**src/rtl/fpumac_col_sched.sv**
```systemverilog
// fpumac_col_sched
//   Column scheduler for the FPUMAC 3x3 convolution datapath. A job is
//   started with a config handshake that latches the filter and the strip
//   length. Columns then arrive on a valid/ready stream and are shifted into
//   a three-column window that feeds FPUMAC directly. FPUMAC registers the
//   window one edge later, and its result is returned downstream with
//   valid/ready backpressure and a last-result marker.
//
// Ports
//   clk            rising-edge clock
//   rst_n          synchronous reset, active HIGH despite the name
//   cfg_valid/cfg_ready/cfg_cols/cfg_filter   job start (cfg_cols >= 3)
//   in_valid/in_ready/in_col                  column stream, 8 bits per pixel
//   mac_col0..2    window to FPUMAC, col0 is the oldest column
//   mac_filter     latched filter, tap k at [8k+7:8k]
//   mac_result     FPUMAC result pixels
//   out_valid/out_ready/out_pixels/out_last   result stream
//   done           one-cycle pulse after the final result handshake
//
// state | meaning
// IDLE  | waiting for a legal config request
// FILL  | loading the first two columns of the window
// RUN   | one result per accepted column, waits for downstream acceptance
// DONE  | pulses done, then returns to IDLE
module fpumac_col_sched #(
    parameter int COL_WIDTH = 10,
    parameter int MAX_COLS  = 1024,
    parameter int CW        = $clog2(MAX_COLS + 1)
) (
    input  logic                       clk,
    input  logic                       rst_n,
    input  logic                       cfg_valid,
    output logic                       cfg_ready,
    input  logic [CW-1:0]              cfg_cols,
    input  logic [71:0]                cfg_filter,
    input  logic                       in_valid,
    output logic                       in_ready,
    input  logic [COL_WIDTH*8-1:0]     in_col,
    output logic [COL_WIDTH*8-1:0]     mac_col0,
    output logic [COL_WIDTH*8-1:0]     mac_col1,
    output logic [COL_WIDTH*8-1:0]     mac_col2,
    output logic [71:0]                mac_filter,
    input  logic [(COL_WIDTH-2)*8-1:0] mac_result,
    output logic                       out_valid,
    input  logic                       out_ready,
    output logic [(COL_WIDTH-2)*8-1:0] out_pixels,
    output logic                       out_last,
    output logic                       done
);

    localparam int PW = COL_WIDTH * 8;

    typedef enum logic [1:0] {
        S_IDLE = 2'd0,
        S_FILL = 2'd1,
        S_RUN  = 2'd2,
        S_DONE = 2'd3
    } state_t;

    state_t        state_q;
    logic [PW-1:0] col0_q, col1_q, col2_q;
    logic [71:0]   filter_q;
    logic [CW-1:0] total_q, accepted_q, issued_q;
    logic          issue_pend_q, out_valid_q, done_q;

    logic in_ready_d, col_acc, out_hs, last_d;

    always_comb begin
        in_ready_d = 1'b0;
        case (state_q)
            S_FILL:  in_ready_d = 1'b1;
            // A new column is taken only when the window is free to move:
            // no result in flight and no unacknowledged result on the output.
            S_RUN:   in_ready_d = !issue_pend_q && (!out_valid_q || out_ready)
                                  && (accepted_q < total_q);
            default: in_ready_d = 1'b0;
        endcase
    end

    assign col_acc = in_valid && in_ready_d;
    assign out_hs  = out_valid_q && out_ready;
    // issued_q counts results already raised on out_valid, so the current
    // one is the last when it equals total-2.
    assign last_d  = out_valid_q && (issued_q == total_q - CW'(2));

    always_ff @(posedge clk) begin
        if (rst_n) begin
            state_q      <= S_IDLE;
            col0_q       <= '0;
            col1_q       <= '0;
            col2_q       <= '0;
            filter_q     <= '0;
            total_q      <= '0;
            accepted_q   <= '0;
            issued_q     <= '0;
            issue_pend_q <= 1'b0;
            out_valid_q  <= 1'b0;
            done_q       <= 1'b0;
        end else begin
            done_q <= 1'b0;
            if (col_acc) begin
                col0_q     <= col1_q;
                col1_q     <= col2_q;
                col2_q     <= in_col;
                accepted_q <= accepted_q + CW'(1);
            end
            case (state_q)
                S_IDLE: begin
                    if (cfg_valid && (cfg_cols >= CW'(3))) begin
                        filter_q     <= cfg_filter;
                        total_q      <= cfg_cols;
                        accepted_q   <= '0;
                        issued_q     <= '0;
                        issue_pend_q <= 1'b0;
                        out_valid_q  <= 1'b0;
                        state_q      <= S_FILL;
                    end
                end
                S_FILL: begin
                    if (col_acc && (accepted_q == CW'(1))) begin
                        state_q <= S_RUN;
                    end
                end
                S_RUN: begin
                    if (out_hs) begin
                        out_valid_q <= 1'b0;
                        if (last_d) begin
                            state_q <= S_DONE;
                            done_q  <= 1'b1;
                        end
                    end
                    // FPUMAC captures the window on this edge, so its result
                    // is present on mac_result from here on.
                    if (issue_pend_q) begin
                        out_valid_q  <= 1'b1;
                        issue_pend_q <= 1'b0;
                        issued_q     <= issued_q + CW'(1);
                    end
                    if (col_acc) begin
                        issue_pend_q <= 1'b1;
                    end
                end
                S_DONE: begin
                    state_q <= S_IDLE;
                end
                default: state_q <= S_IDLE;
            endcase
        end
    end

    assign cfg_ready  = (state_q == S_IDLE);
    assign in_ready   = in_ready_d;
    assign mac_col0   = col0_q;
    assign mac_col1   = col1_q;
    assign mac_col2   = col2_q;
    assign mac_filter = filter_q;
    assign out_valid  = out_valid_q;
    assign out_pixels = mac_result;
    assign out_last   = last_d;
    assign done       = done_q;

endmodule

```
**config.mk**
```make
export PLATFORM = asap7
export DESIGN_NAME = fpumac_col_sched
export DESIGN_NICKNAME = d
export VERILOG_FILES = /design/src/rtl/fpumac_col_sched.sv
export SDC_FILE = /design/constraint.sdc
export NUM_CORES = 1
export LEC_CHECK = 0
export BUFFER_PORTS_ARGS = -buffer_cell BUFx2_ASAP7_75t_R
export CAP_MARGIN = 20
export CORE_ASPECT_RATIO = 0.5
export CORE_MARGIN = 1
export CORE_UTILIZATION = 50
export CORNER = WC
export DETAILED_ROUTE_END_ITERATION = 8
export GPL_ROUTABILITY_DRIVEN = 0
export PLACE_DENSITY = 0.83
export SLEW_MARGIN = 40
export SYNTH_ARGS = -nofsm -noshare
export SYNTH_HDL_FRONTEND = slang
export SYNTH_SLANG_ARGS = --single-unit
```
**constraint.sdc**
```tcl
# times in ps, capacitances in fF
create_clock -name clk -period 555 [get_ports clk]
set_input_delay 111 -clock clk [delete_from_list [all_inputs] [get_ports clk]]
set_output_delay 111 -clock clk [all_outputs]
set_load 0.5 [all_outputs]
```
==> results.py, run 1 <==
metrics = {
    "timing": {
        "fmax_mhz": 1530,
        "final-hold-violation-count": 0,
        "drv_slew": 0,
        "setup_slack_ps": -98.1,
        "finalSetupViolations": 11,
        "fin_worst_skew_ps": 13.7,
        "rsz0062_at_grt": "yes",
        "finalCritPeriodShare": 1.18,
        "slew_headroom": 0.482,
        "timing.setup.tns_ps": -144,
        "period_minus_slack_ps": 653,
        "worst_pin_slew_ps": 166,
    },
    "pwr": {
        "power_mw": 1.41,
        "ir_drop_uv": 2370,
        "p_per_area_mw_per_mm2": 5440,
        "leakage_nw": 3560,
    },
    "place": {
        "numPortBuffers": 484,
        "hpwlAfterDp_um": 3960,
        "dp_cells": 2196,
        "place_area_sq_um": 247,
    },
    "die": {
        "core_area_sq_um": 465,
        "io_pins": 613,
        "dieHeight_um": 17.4,
        "start_util": 0.510,
        "dieArea_sq_um": 570,
        "die_w_um": 32.8,
        "row_count": 56,
    },
    "synth": {
        "yosysWarnings": 1,
        "synthesis.area_sq_um": 237,
        "synth_top_area_frac": 0.431,
        "synth_simple_gate_area_frac": 0.0370,
        "synth.largest_area_cell": "DFFHQNx1",
        "ys.flop_type": "DFFHQNx1",
        "netlist_instances": 1960,
        "synth.area.top_cells": "DFFHQNx1 43%, OA211x2 12%, BUFx2 10%, AO21x1 9.3%, OA21x2 7.3%",
        "syn_avg_cell_area_sq_um": 0.121,
        "ys_seq_area_frac": 0.431,
        "syn_nets": 2192,
        "ys_types": 33,
        "ys_seq_elements": 350,
        "synth_compound_area_frac": 0.306,
        "yosys.area_share.adder": 0,
        "async_flop_share": 0,
        "synthXorXnorAreaFrac": 0.0129,
        "synth_comb_area_leader": "compound AO/OA/AOI/OAI gates",
    },
    "clock_network": {
        "cts_buffers": 19,
        "path_clk_slew_ps": 26,
        "cts-root-buf": "BUFx8",
        "insertion_delay_ps": 131,
        "h-tree-depth": 1,
        "clock_path_buffers": 3,
        "cts_hold_buffers": 0,
        "cts_tree": "built",
        "cts_sinks": 350,
    },
    "setup_path": {
        "crit_top_cell": "AND4x1",
        "crit_required_ps": 444,
        "worst_path_largest_cell_delay_ps": 87,
        "cp_top_family": "simple AND/OR/NAND/NOR gates",
        "path_cells": "AND4x1 > AND3x2 > AND2x4 > XNOR2x2 > OAI21x1 > AO21x1 > AND4x1 > BUFx3",
        "worstPathMaxFanout": 4,
        "critPathCaptureType": "output port",
        "crit_buf_inv": 1,
        "cp-start-kind": "flip-flop",
        "slowest_stage": "DFFHQNx1",
        "arrival_ps": 542,
        "crit_type": "flip-flop to output port",
    },
    "detailed_routing": {
        "vias": 17000,
        "drc": 0,
        "viasPerCell": 7.56,
        "ant_nets": 0,
        "firstDrtPassIters": 4,
        "wl_um": 5390,
        "routedWlPerCell_um": 2.40,
        "first_iter_violations": 542,
    },
    "grt": {
        "grt_max_degree": 77,
        "grt_usage": 0.108,
        "grt.overflow.total": 0,
        "grt_pass1_vias": 15400,
        "grt_pass1_wl_um": 8060,
    },
    "flow_run": {
        "maxCapViolations": 0,
    },
    "finish": {
        "fin_util": 0.557,
        "layout.nets": 2322,
        "diodes": 0,
        "drive_gt1_frac": 0.506,
        "postLayoutCellArea_sq_um": 259,
        "areaGrowthSynthToFinish_pct": 9.21,
        "filler_cell_count": 2227,
        "finalNonFillerCells": 2244,
    },
    "status": {
        "outcome": "finished with violations",
        "failed_checks": "setup timing",
    },
    "worst_hold_path": {
        "min_path_type": "input pin to flip-flop",
    },
}
worst paths after layout:
| path | start | endpoint | slack [ps] | cells after the start |
|---|---|---|---|---|
| min | rst_n | state_q[1] | 15 | 2 |
| max reg2reg | total_q[1] | mac_col1[24] | -2 | 10 |
| min reg2reg | mac_col2[76] | mac_col2[76] | 103 | 2 |
| max | total_q[1] | out_last | -98 | 8 |
cells in the mapped netlist (all sizes together) (4+ instances only):
cell type	n
AND2	13
AND3	14
AND4	7
AO21	253
AOI211	5
BUF	455
DFFHQN	350
INV	339
NAND2	19
NOR2	7
OA21	170
OA211	254
OAI21	11
OR2	4
OR3	16
OR4	8
XNOR2	14
XOR2	5
report_power, final:
part / switching (mW) / leakage [nW] / internal (mW) / total (mW)
combinational: 0.127 / 2440 / 0.162 / 0.292
clock: 0.211 / 179 / 0.236 / 0.447
sequential: 0.0126 / 938 / 0.655 / 0.669
layout by cell type, fill, tap and decap left out, types with 15 or more instances in the layout:
cell type	count
OR3x1	15
OA211x2	254
NAND2x1	17
BUFx2	515
BUFx16f	17
INVx1	335
AO21x1	253
BUFx3	18
DFFHQNx1	350
OA21x2	170
worst reg2reg max path, stage delays in order (launching register included):
cell,delay (ps)
DFFHQNx1,87
BUFx2,37
INVx2,12
OA211x2,49
OAI22x1,23
AOI211x1,33
OR3x2,69
BUFx3,42
BUFx10,51
AO21x1,88
OA211x2,54
sequential cells by signal (all words and copies together) (netlist names):
name / flops
mac_filter: 72
done: 1
mac_col1: 80
state_q: 2
issued_q: 11
issue_pend_q: 1
out_valid: 1
mac_col0: 80
accepted_q: 11
total_q: 11
mac_col2: 80
metrics by stage:
step           hold WS [ps]  setup WS [ps]
2_1_floorplan           102           33.7
3_3_place_gp            104           19.6
3_5_place_dp            103           17.4
4_1_cts                10.5           -102
5_1_grt                7.54           -118
6_report               15.4          -98.1
routing by layer:
layer | track usage | routed length (um)
M7 | 0 | 0
M6 | 0.00162 | 5
M5 | 0.0616 | 562
M4 | 0.0335 | 495
M3 | 0.223 | 2610
M2 | 0.213 | 1720
layout make-up:
type                            instances  area (sq um)  share of cell area
Clock buffer                           28          7.70              0.0297
Sequential cell                       350           102               0.394
Tap cell                              141          4.11              0.0159
Timing Repair Buffer                  563          44.5               0.172
Inverter                              339          14.9              0.0576
Clock inverter                          6         0.933             0.00360
Multi-Input combinational cell        817          84.7               0.327
kinds of logic after synthesis:
kind of cell | after synthesis
buf+inv | 794
simple gates | 94
xor+xnor | 19
compound gates | 703
flops | 350
repair_timing:
item | 4_1_cts | 5_1_grt
resized for setup | 4 | 31
endpoints found under the hold margin | 0 | 0
pin swaps | 5 | 8
cloned | 0 | 3
endpoints found under the setup margin | 2 | 187
setup buffers | 4 | 4
Power figures use the tool's default switching activity.
==> run 2: changes to the inputs <==
ABC_AREA = 1   (was default)
CORE_MARGIN = 2   (was 1)
PLACE_DENSITY = 0.84   (was 0.83)
==> run 2 against run 1 <==
Effect of this change:
- the flow still finishes with violations (setup timing)
- sequential share of layout area decreased by 1.4 points
- cell count up 4.3%
- global-route usage shrank 0.76 points
==> results.py, run 2 <==
metrics = {
    "timing": {
        "slew_headroom": 0.506,
        "drv_slew": 0,
        "worst_pin_slew_ps": 158,
        "finalSetupViolations": 2,
        "rsz0062_at_grt": "yes",
        "fmax_mhz": 1590,
        "finalCritPeriodShare": 1.14,
        "timing.setup.tns_ps": -92.6,
        "setup_slack_ps": -75.2,
        "fin_worst_skew_ps": 11.8,
        "final-hold-violation-count": 0,
        "period_minus_slack_ps": 630,
    },
    "clock_network": {
        "clock_path_buffers": 3,
        "h-tree-depth": 1,
        "cts-root-buf": "BUFx8",
        "cts_buffers": 18,
        "cts_tree": "built",
        "insertion_delay_ps": 124,
        "path_clk_slew_ps": 29,
        "cts_hold_buffers": 0,
        "cts_sinks": 350,
    },
    "detailed_routing": {
        "viasPerCell": 6.96,
        "vias": 16300,
        "first_iter_violations": 316,
        "ant_nets": 0,
        "wl_um": 5630,
        "firstDrtPassIters": 5,
        "routedWlPerCell_um": 2.41,
        "drc": 0,
    },
    "pwr": {
        "p_per_area_mw_per_mm2": 5750,
        "power_mw": 1.54,
        "pwr-share-clk": 0.269,
        "p_sw_mw": 0.444,
        "ir_drop_uv": 2150,
        "leakage_nw": 3540,
        "internal_power_mw": 1.10,
        "p_seq_frac": 0.485,
        "comb_power_share": 0.245,
        "sw_frac_of_total": 0.288,
    },
    "synth": {
        "syn_avg_cell_area_sq_um": 0.128,
        "netlist_instances": 1777,
        "ys_seq_area_frac": 0.450,
        "synthTopCellsByCount": "364 x INVx1, 350 x DFFHQNx1, 261 x AOI21x1",
        "synthMostInstantiatedCell": "INVx1",
        "synth.largest_area_cell": "DFFHQNx1",
        "ys_types": 33,
        "async_flop_share": 0,
        "yosysWarnings": 1,
        "synthesis.area_sq_um": 227,
        "ys.flop_type": "DFFHQNx1",
        "syn_nets": 2009,
        "ys_seq_elements": 350,
        "synth.area.top_cells": "DFFHQNx1 45%, AOI21x1 13%, OA21x2 7.6%, INVx1 7.0%, AO21x1 6.9%",
        "synth_top_area_frac": 0.450,
    },
    "die": {
        "dieArea_sq_um": 650,
        "row_count": 55,
        "io_pins": 613,
        "die_w_um": 34.1,
        "start_util": 0.508,
        "dieHeight_um": 19.1,
        "core_area_sq_um": 446,
    },
    "setup_path": {
        "arrival_ps": 519,
        "critPathCaptureType": "output port",
        "worstPathMaxFanout": 4,
        "cp-start-kind": "flip-flop",
        "regToRegSetupSlack_ps": 11,
        "crit_required_ps": 444,
        "crit_type": "flip-flop to output port",
    },
    "grt": {
        "grt_pass1_wl_um": 8480,
        "grt.overflow.total": 0,
        "grt_pass1_vias": 15400,
        "grt_usage": 0.101,
        "grt_max_degree": 46,
    },
    "finish": {
        "areaGrowthSynthToFinish_pct": 18.5,
        "postLayoutCellArea_sq_um": 269,
        "drive_gt1_frac": 0.378,
        "diodes": 0,
        "layout.nets": 2423,
        "layout_common_cells": "525 x BUFx2, 360 x INVx1, 349 x DFFHQNx1",
        "filler_cell_count": 2189,
        "fin_util": 0.603,
        "final_common_cell": "BUFx2",
        "multi_input_area_sq_um": 93.2,
        "seq_area_sq_um": 102,
    },
    "worst_hold_path": {
        "min_path_type": "input pin to flip-flop",
    },
    "place": {
        "place_ws_ps": 23.3,
        "numPortBuffers": 484,
        "place_area_sq_um": 257,
        "hpwlAfterDp_um": 4470,
    },
    "flow_run": {
        "maxCapViolations": 0,
    },
    "status": {
        "failed_checks": "setup timing",
        "outcome": "finished with violations",
    },
}
## run 2: power by group through the flow
stage / Combinational (mW) / Clock (mW) / Sequential [mW]
finish: 0.379 / 0.416 / 0.749
global route: 0.401 / 0.437 / 0.753
CTS: 0.378 / 0.419 / 0.750
detailed placement: 0.369 / 0 / 0.771
global placement: 0.364 / 0 / 0.769
floorplan: 0.261 / 0 / 0.762
## run 2: per-stage QoR
| step | hold slack (ps) | cells |
|---|---|---|
| finish | 16.8 | 2341 |
| global route | 10.8 | 2341 |
| CTS | 15.6 | 2337 |
| detailed placement | 82.1 | 2277 |
| global placement | 81.5 | 2275 |
| floorplan | 79.9 | 1777 |
## run 2: final cells by class
cell class,count,share of cell area
flip-flops and latches,350,0.380
multi-input cells,876,0.347
repair buffers,576,0.168
inverters,369,0.0608
clock buffers,26,0.0261
well taps,138,0.0150
clock inverters,6,0.00298
## run 2: worst max-delay path, stage by stage, from the launching register on
cell and delay [ps]:
DFFHQNx1 87, NAND2x1 24, NOR2x1 35, BUFx3 37, AND4x2 59, OAI21x1 23
AND2x2 40, NAND3x1 30, NOR2x1 27, BUFx3 31
## run 2: layer usage
layer	GRT usage	routed length [um]	up-vias
M1	-	-	6391
M2	0.185	1690	8301
M3	0.214	2760	997
M4	0.0365	534	585
M5	0.0568	643	26
M6	0.00130	4	0
M7	0	0	-
## run 2: kinds of logic (layout without fill, tap and decap cells)
| logic type | Yosys count | count (layout) | share of synthesized area |
|---|---|---|---|
| AOI/OAI and AO/OA | 717 | 717 | 0.336 |
| xor gates and xnor gates | 20 | 20 | 0.0142 |
| buffers and inverters | 551 | 977 | 0.140 |
| DFF | 350 | 350 | 0.450 |
| and+or+nand+nor | 139 | 139 | 0.0599 |
## run 2: timing repair
item / in CTS / in global routing
pin swaps: 21 / 8
resized for setup: 19 / 20
endpoints found under the setup margin: 2 / 17
setup buffers: 29 / 4
endpoints found under the hold margin: 0 / 0
gates cloned: 0 / 1
## run 2: final timing paths
check,start,endpoint,cells past startpoint
max,total_q[2],out_last,9
min,in_col[58],mac_col2[58],3
max reg2reg,total_q[6],mac_col2[19],12
min reg2reg,mac_col1[71],mac_col0[71],1
==> run 3: changes to the inputs <==
PLACE_DENSITY = 0.82   (was 0.84)
==> run 3 against run 2 <==
Effect of this change:
- wire length is 2.9% lower
- first-iteration DRC count increased by 5.7%
- total power down 0.31%
- register-to-register slack hardly changed
- largest power group unchanged
- combinational power decreased by 2%
- count of clock-buffer cells in the layout grew 2
- critical endpoint unchanged
- critical path depth stayed put
- via count is 1.1% lower
- sequential power about the same
- sequential share of layout area is 0.12 points higher
- the flow still finishes with violations (setup timing)
- die area did not move
- cell count fell by 0.38%
==> results.py, run 3 (same netlist as run 2, synthesis figures left out) <==
metrics = {
    "clock_network": {
        "h-tree-depth": 1,
        "clock_path_buffers": 3,
        "insertion_delay_ps": 127,
        "path_clk_slew_ps": 30,
        "cts_hold_buffers": 0,
        "cts_tree": "built",
        "cts-root-buf": "BUFx8",
        "cts_buffers": 19,
        "cts_sinks": 350,
    },
    "finish": {
        "drive_gt1_frac": 0.375,
        "multi_input_area_sq_um": 93.0,
        "filler_cell_count": 2239,
        "layout.nets": 2414,
        "final_common_cell": "BUFx2",
        "diodes": 0,
        "areaGrowthSynthToFinish_pct": 18.2,
        "seq_area_sq_um": 102,
        "layout_common_cells": "520 x BUFx2, 359 x INVx1, 349 x DFFHQNx1",
        "fin_util": 0.601,
    },
    "timing": {
        "fin_worst_skew_ps": 13.2,
        "drv_slew": 0,
        "finalCritPeriodShare": 1.15,
        "final-hold-violation-count": 0,
        "period_minus_slack_ps": 637,
        "finalSetupViolations": 2,
        "rsz0062_at_grt": "yes",
        "setup_slack_ps": -81.9,
        "slew_headroom": 0.464,
        "fmax_mhz": 1570,
        "worst_pin_slew_ps": 172,
        "timing.setup.tns_ps": -128,
    },
    "place": {
        "numPortBuffers": 484,
        "hpwlAfterDp_um": 4350,
        "place_ws_ps": 27.5,
    },
    "detailed_routing": {
        "wl_m3_um": 2650,
        "routed-wl-m4_um": 503,
        "firstDrtPassIters": 4,
        "drc": 0,
        "wl_um": 5470,
        "first_iter_violations": 334,
        "routedWlPerCell_um": 2.35,
        "ant_nets": 0,
        "vias": 16100,
        "wl_m2_um": 1680,
        "viasPerCell": 6.91,
    },
    "worst_hold_path": {
        "min_path_type": "input pin to flip-flop",
        "worstHoldPathCells": 3,
        "worstHoldStart": "in_col[6]",
        "worstHoldEndpoint": "mac_col2[6]",
    },
    "setup_path": {
        "cp-startpoint": "total_q[2]",
        "path_cells": "NAND2x1 > NOR2x1 > BUFx3 > XOR2x2 > XOR2x2 > NOR3x1 > NAND3x1 > NOR2x1 > BUFx3",
        "rr_endpoint": "mac_col2[59]",
        "cp-start-kind": "flip-flop",
        "r2r_start": "total_q[6]",
        "cp_top_family": "simple AND/OR/NAND/NOR gates",
        "critical_path_depth": 9,
        "critPathCaptureType": "output port",
        "worstPathMaxFanout": 4,
        "r2r_cells": 12,
        "regToRegSetupSlack_ps": 11,
        "crit_type": "flip-flop to output port",
        "slowest_stage": "DFFHQNx1",
        "crit_required_ps": 444,
        "crit_buf_inv": 2,
        "worst_path_largest_cell_delay_ps": 86,
        "arrival_ps": 526,
    },
    "die": {
        "die_w_um": 34.1,
        "row_count": 55,
        "start_util": 0.508,
        "dieHeight_um": 19.1,
        "io_pins": 613,
        "core_area_sq_um": 446,
        "dieArea_sq_um": 650,
    },
    "pwr": {
        "ir_drop_uv": 2460,
        "leakage_nw": 3510,
        "power_mw": 1.54,
        "p_per_area_mw_per_mm2": 5740,
    },
    "grt": {
        "grt.overflow.total": 0,
        "grt_pass1_vias": 15200,
        "grt_usage": 0.0977,
        "grt_pass1_wl_um": 8260,
        "grt_max_degree": 80,
    },
    "status": {
        "failed_checks": "setup timing",
        "outcome": "finished with violations",
    },
    "flow_run": {
        "maxCapViolations": 0,
    },
}
==> run 3: changes by cell type in the layout (fill, tap and decap cells not counted), sizes merged <==
cell / delta
BUF: -8
INV: -2
CKINVDC: +1
==> run 3: worst max path at each step <==
stage | endpoint | slack (ps)
after floorplan | out_last | 57
after global placement | out_last | 31
after detailed placement | out_last | 27
after CTS | out_last | -85
after global routing | out_last | -106
final | out_last | -82
==> run 3: area by class of cell <==
class	count	area share
Tap cell	138	0.0150
Clock inverter	5	0.00397
Inverter	369	0.0610
Multi-Input combinational cell	876	0.347
Timing Repair Buffer	566	0.166
Sequential cell	350	0.381
Clock buffer	28	0.0262
==> run 3: timing repair <==
| action | CTS | global route |
|---|---|---|
| resized for setup | 8 | 21 |
| pin swaps | 8 | 1 |
| setup endpoints to repair | 2 | 55 |
| setup buffers | 14 | 7 |
==> run 3: stage by stage <==
| step | std cells | instance area, sq um | hold WS, ps |
|---|---|---|---|
| floorplan | 1777 | 227 | 79.9 |
| global placement | 2275 | 256 | 81.7 |
| detailed placement | 2275 | 256 | 82.3 |
| CTS | 2322 | 266 | 15.1 |
| global route | 2332 | 268 | 10.5 |
| finish | 2332 | 268 | 16.2 |
==> run 3: report_power, final <==
part | switching, mW | leakage (nW) | internal (mW) | total [mW]
Sequential | 0.0509 | 941 | 0.697 | 0.749
Combinational | 0.187 | 2410 | 0.183 | 0.372
Clock | 0.206 | 161 | 0.211 | 0.418
Total | 0.444 | 3510 | 1.09 | 1.54
==> run 3: layer usage <==
layer  track usage  vias up  share of wire
M3           0.204      962           0.48
M2           0.181     8192           0.31
M4          0.0355      562          0.092
M5          0.0574       26           0.11
M1               -     6374              -
M6         0.00121        0        0.00073
M7               0        -              0
==> run 3: tightest hold or removal path, cell delays in order <==
cell and delay, ps:
BUFx2 25, OAI21x1 17, AOI21x1 13
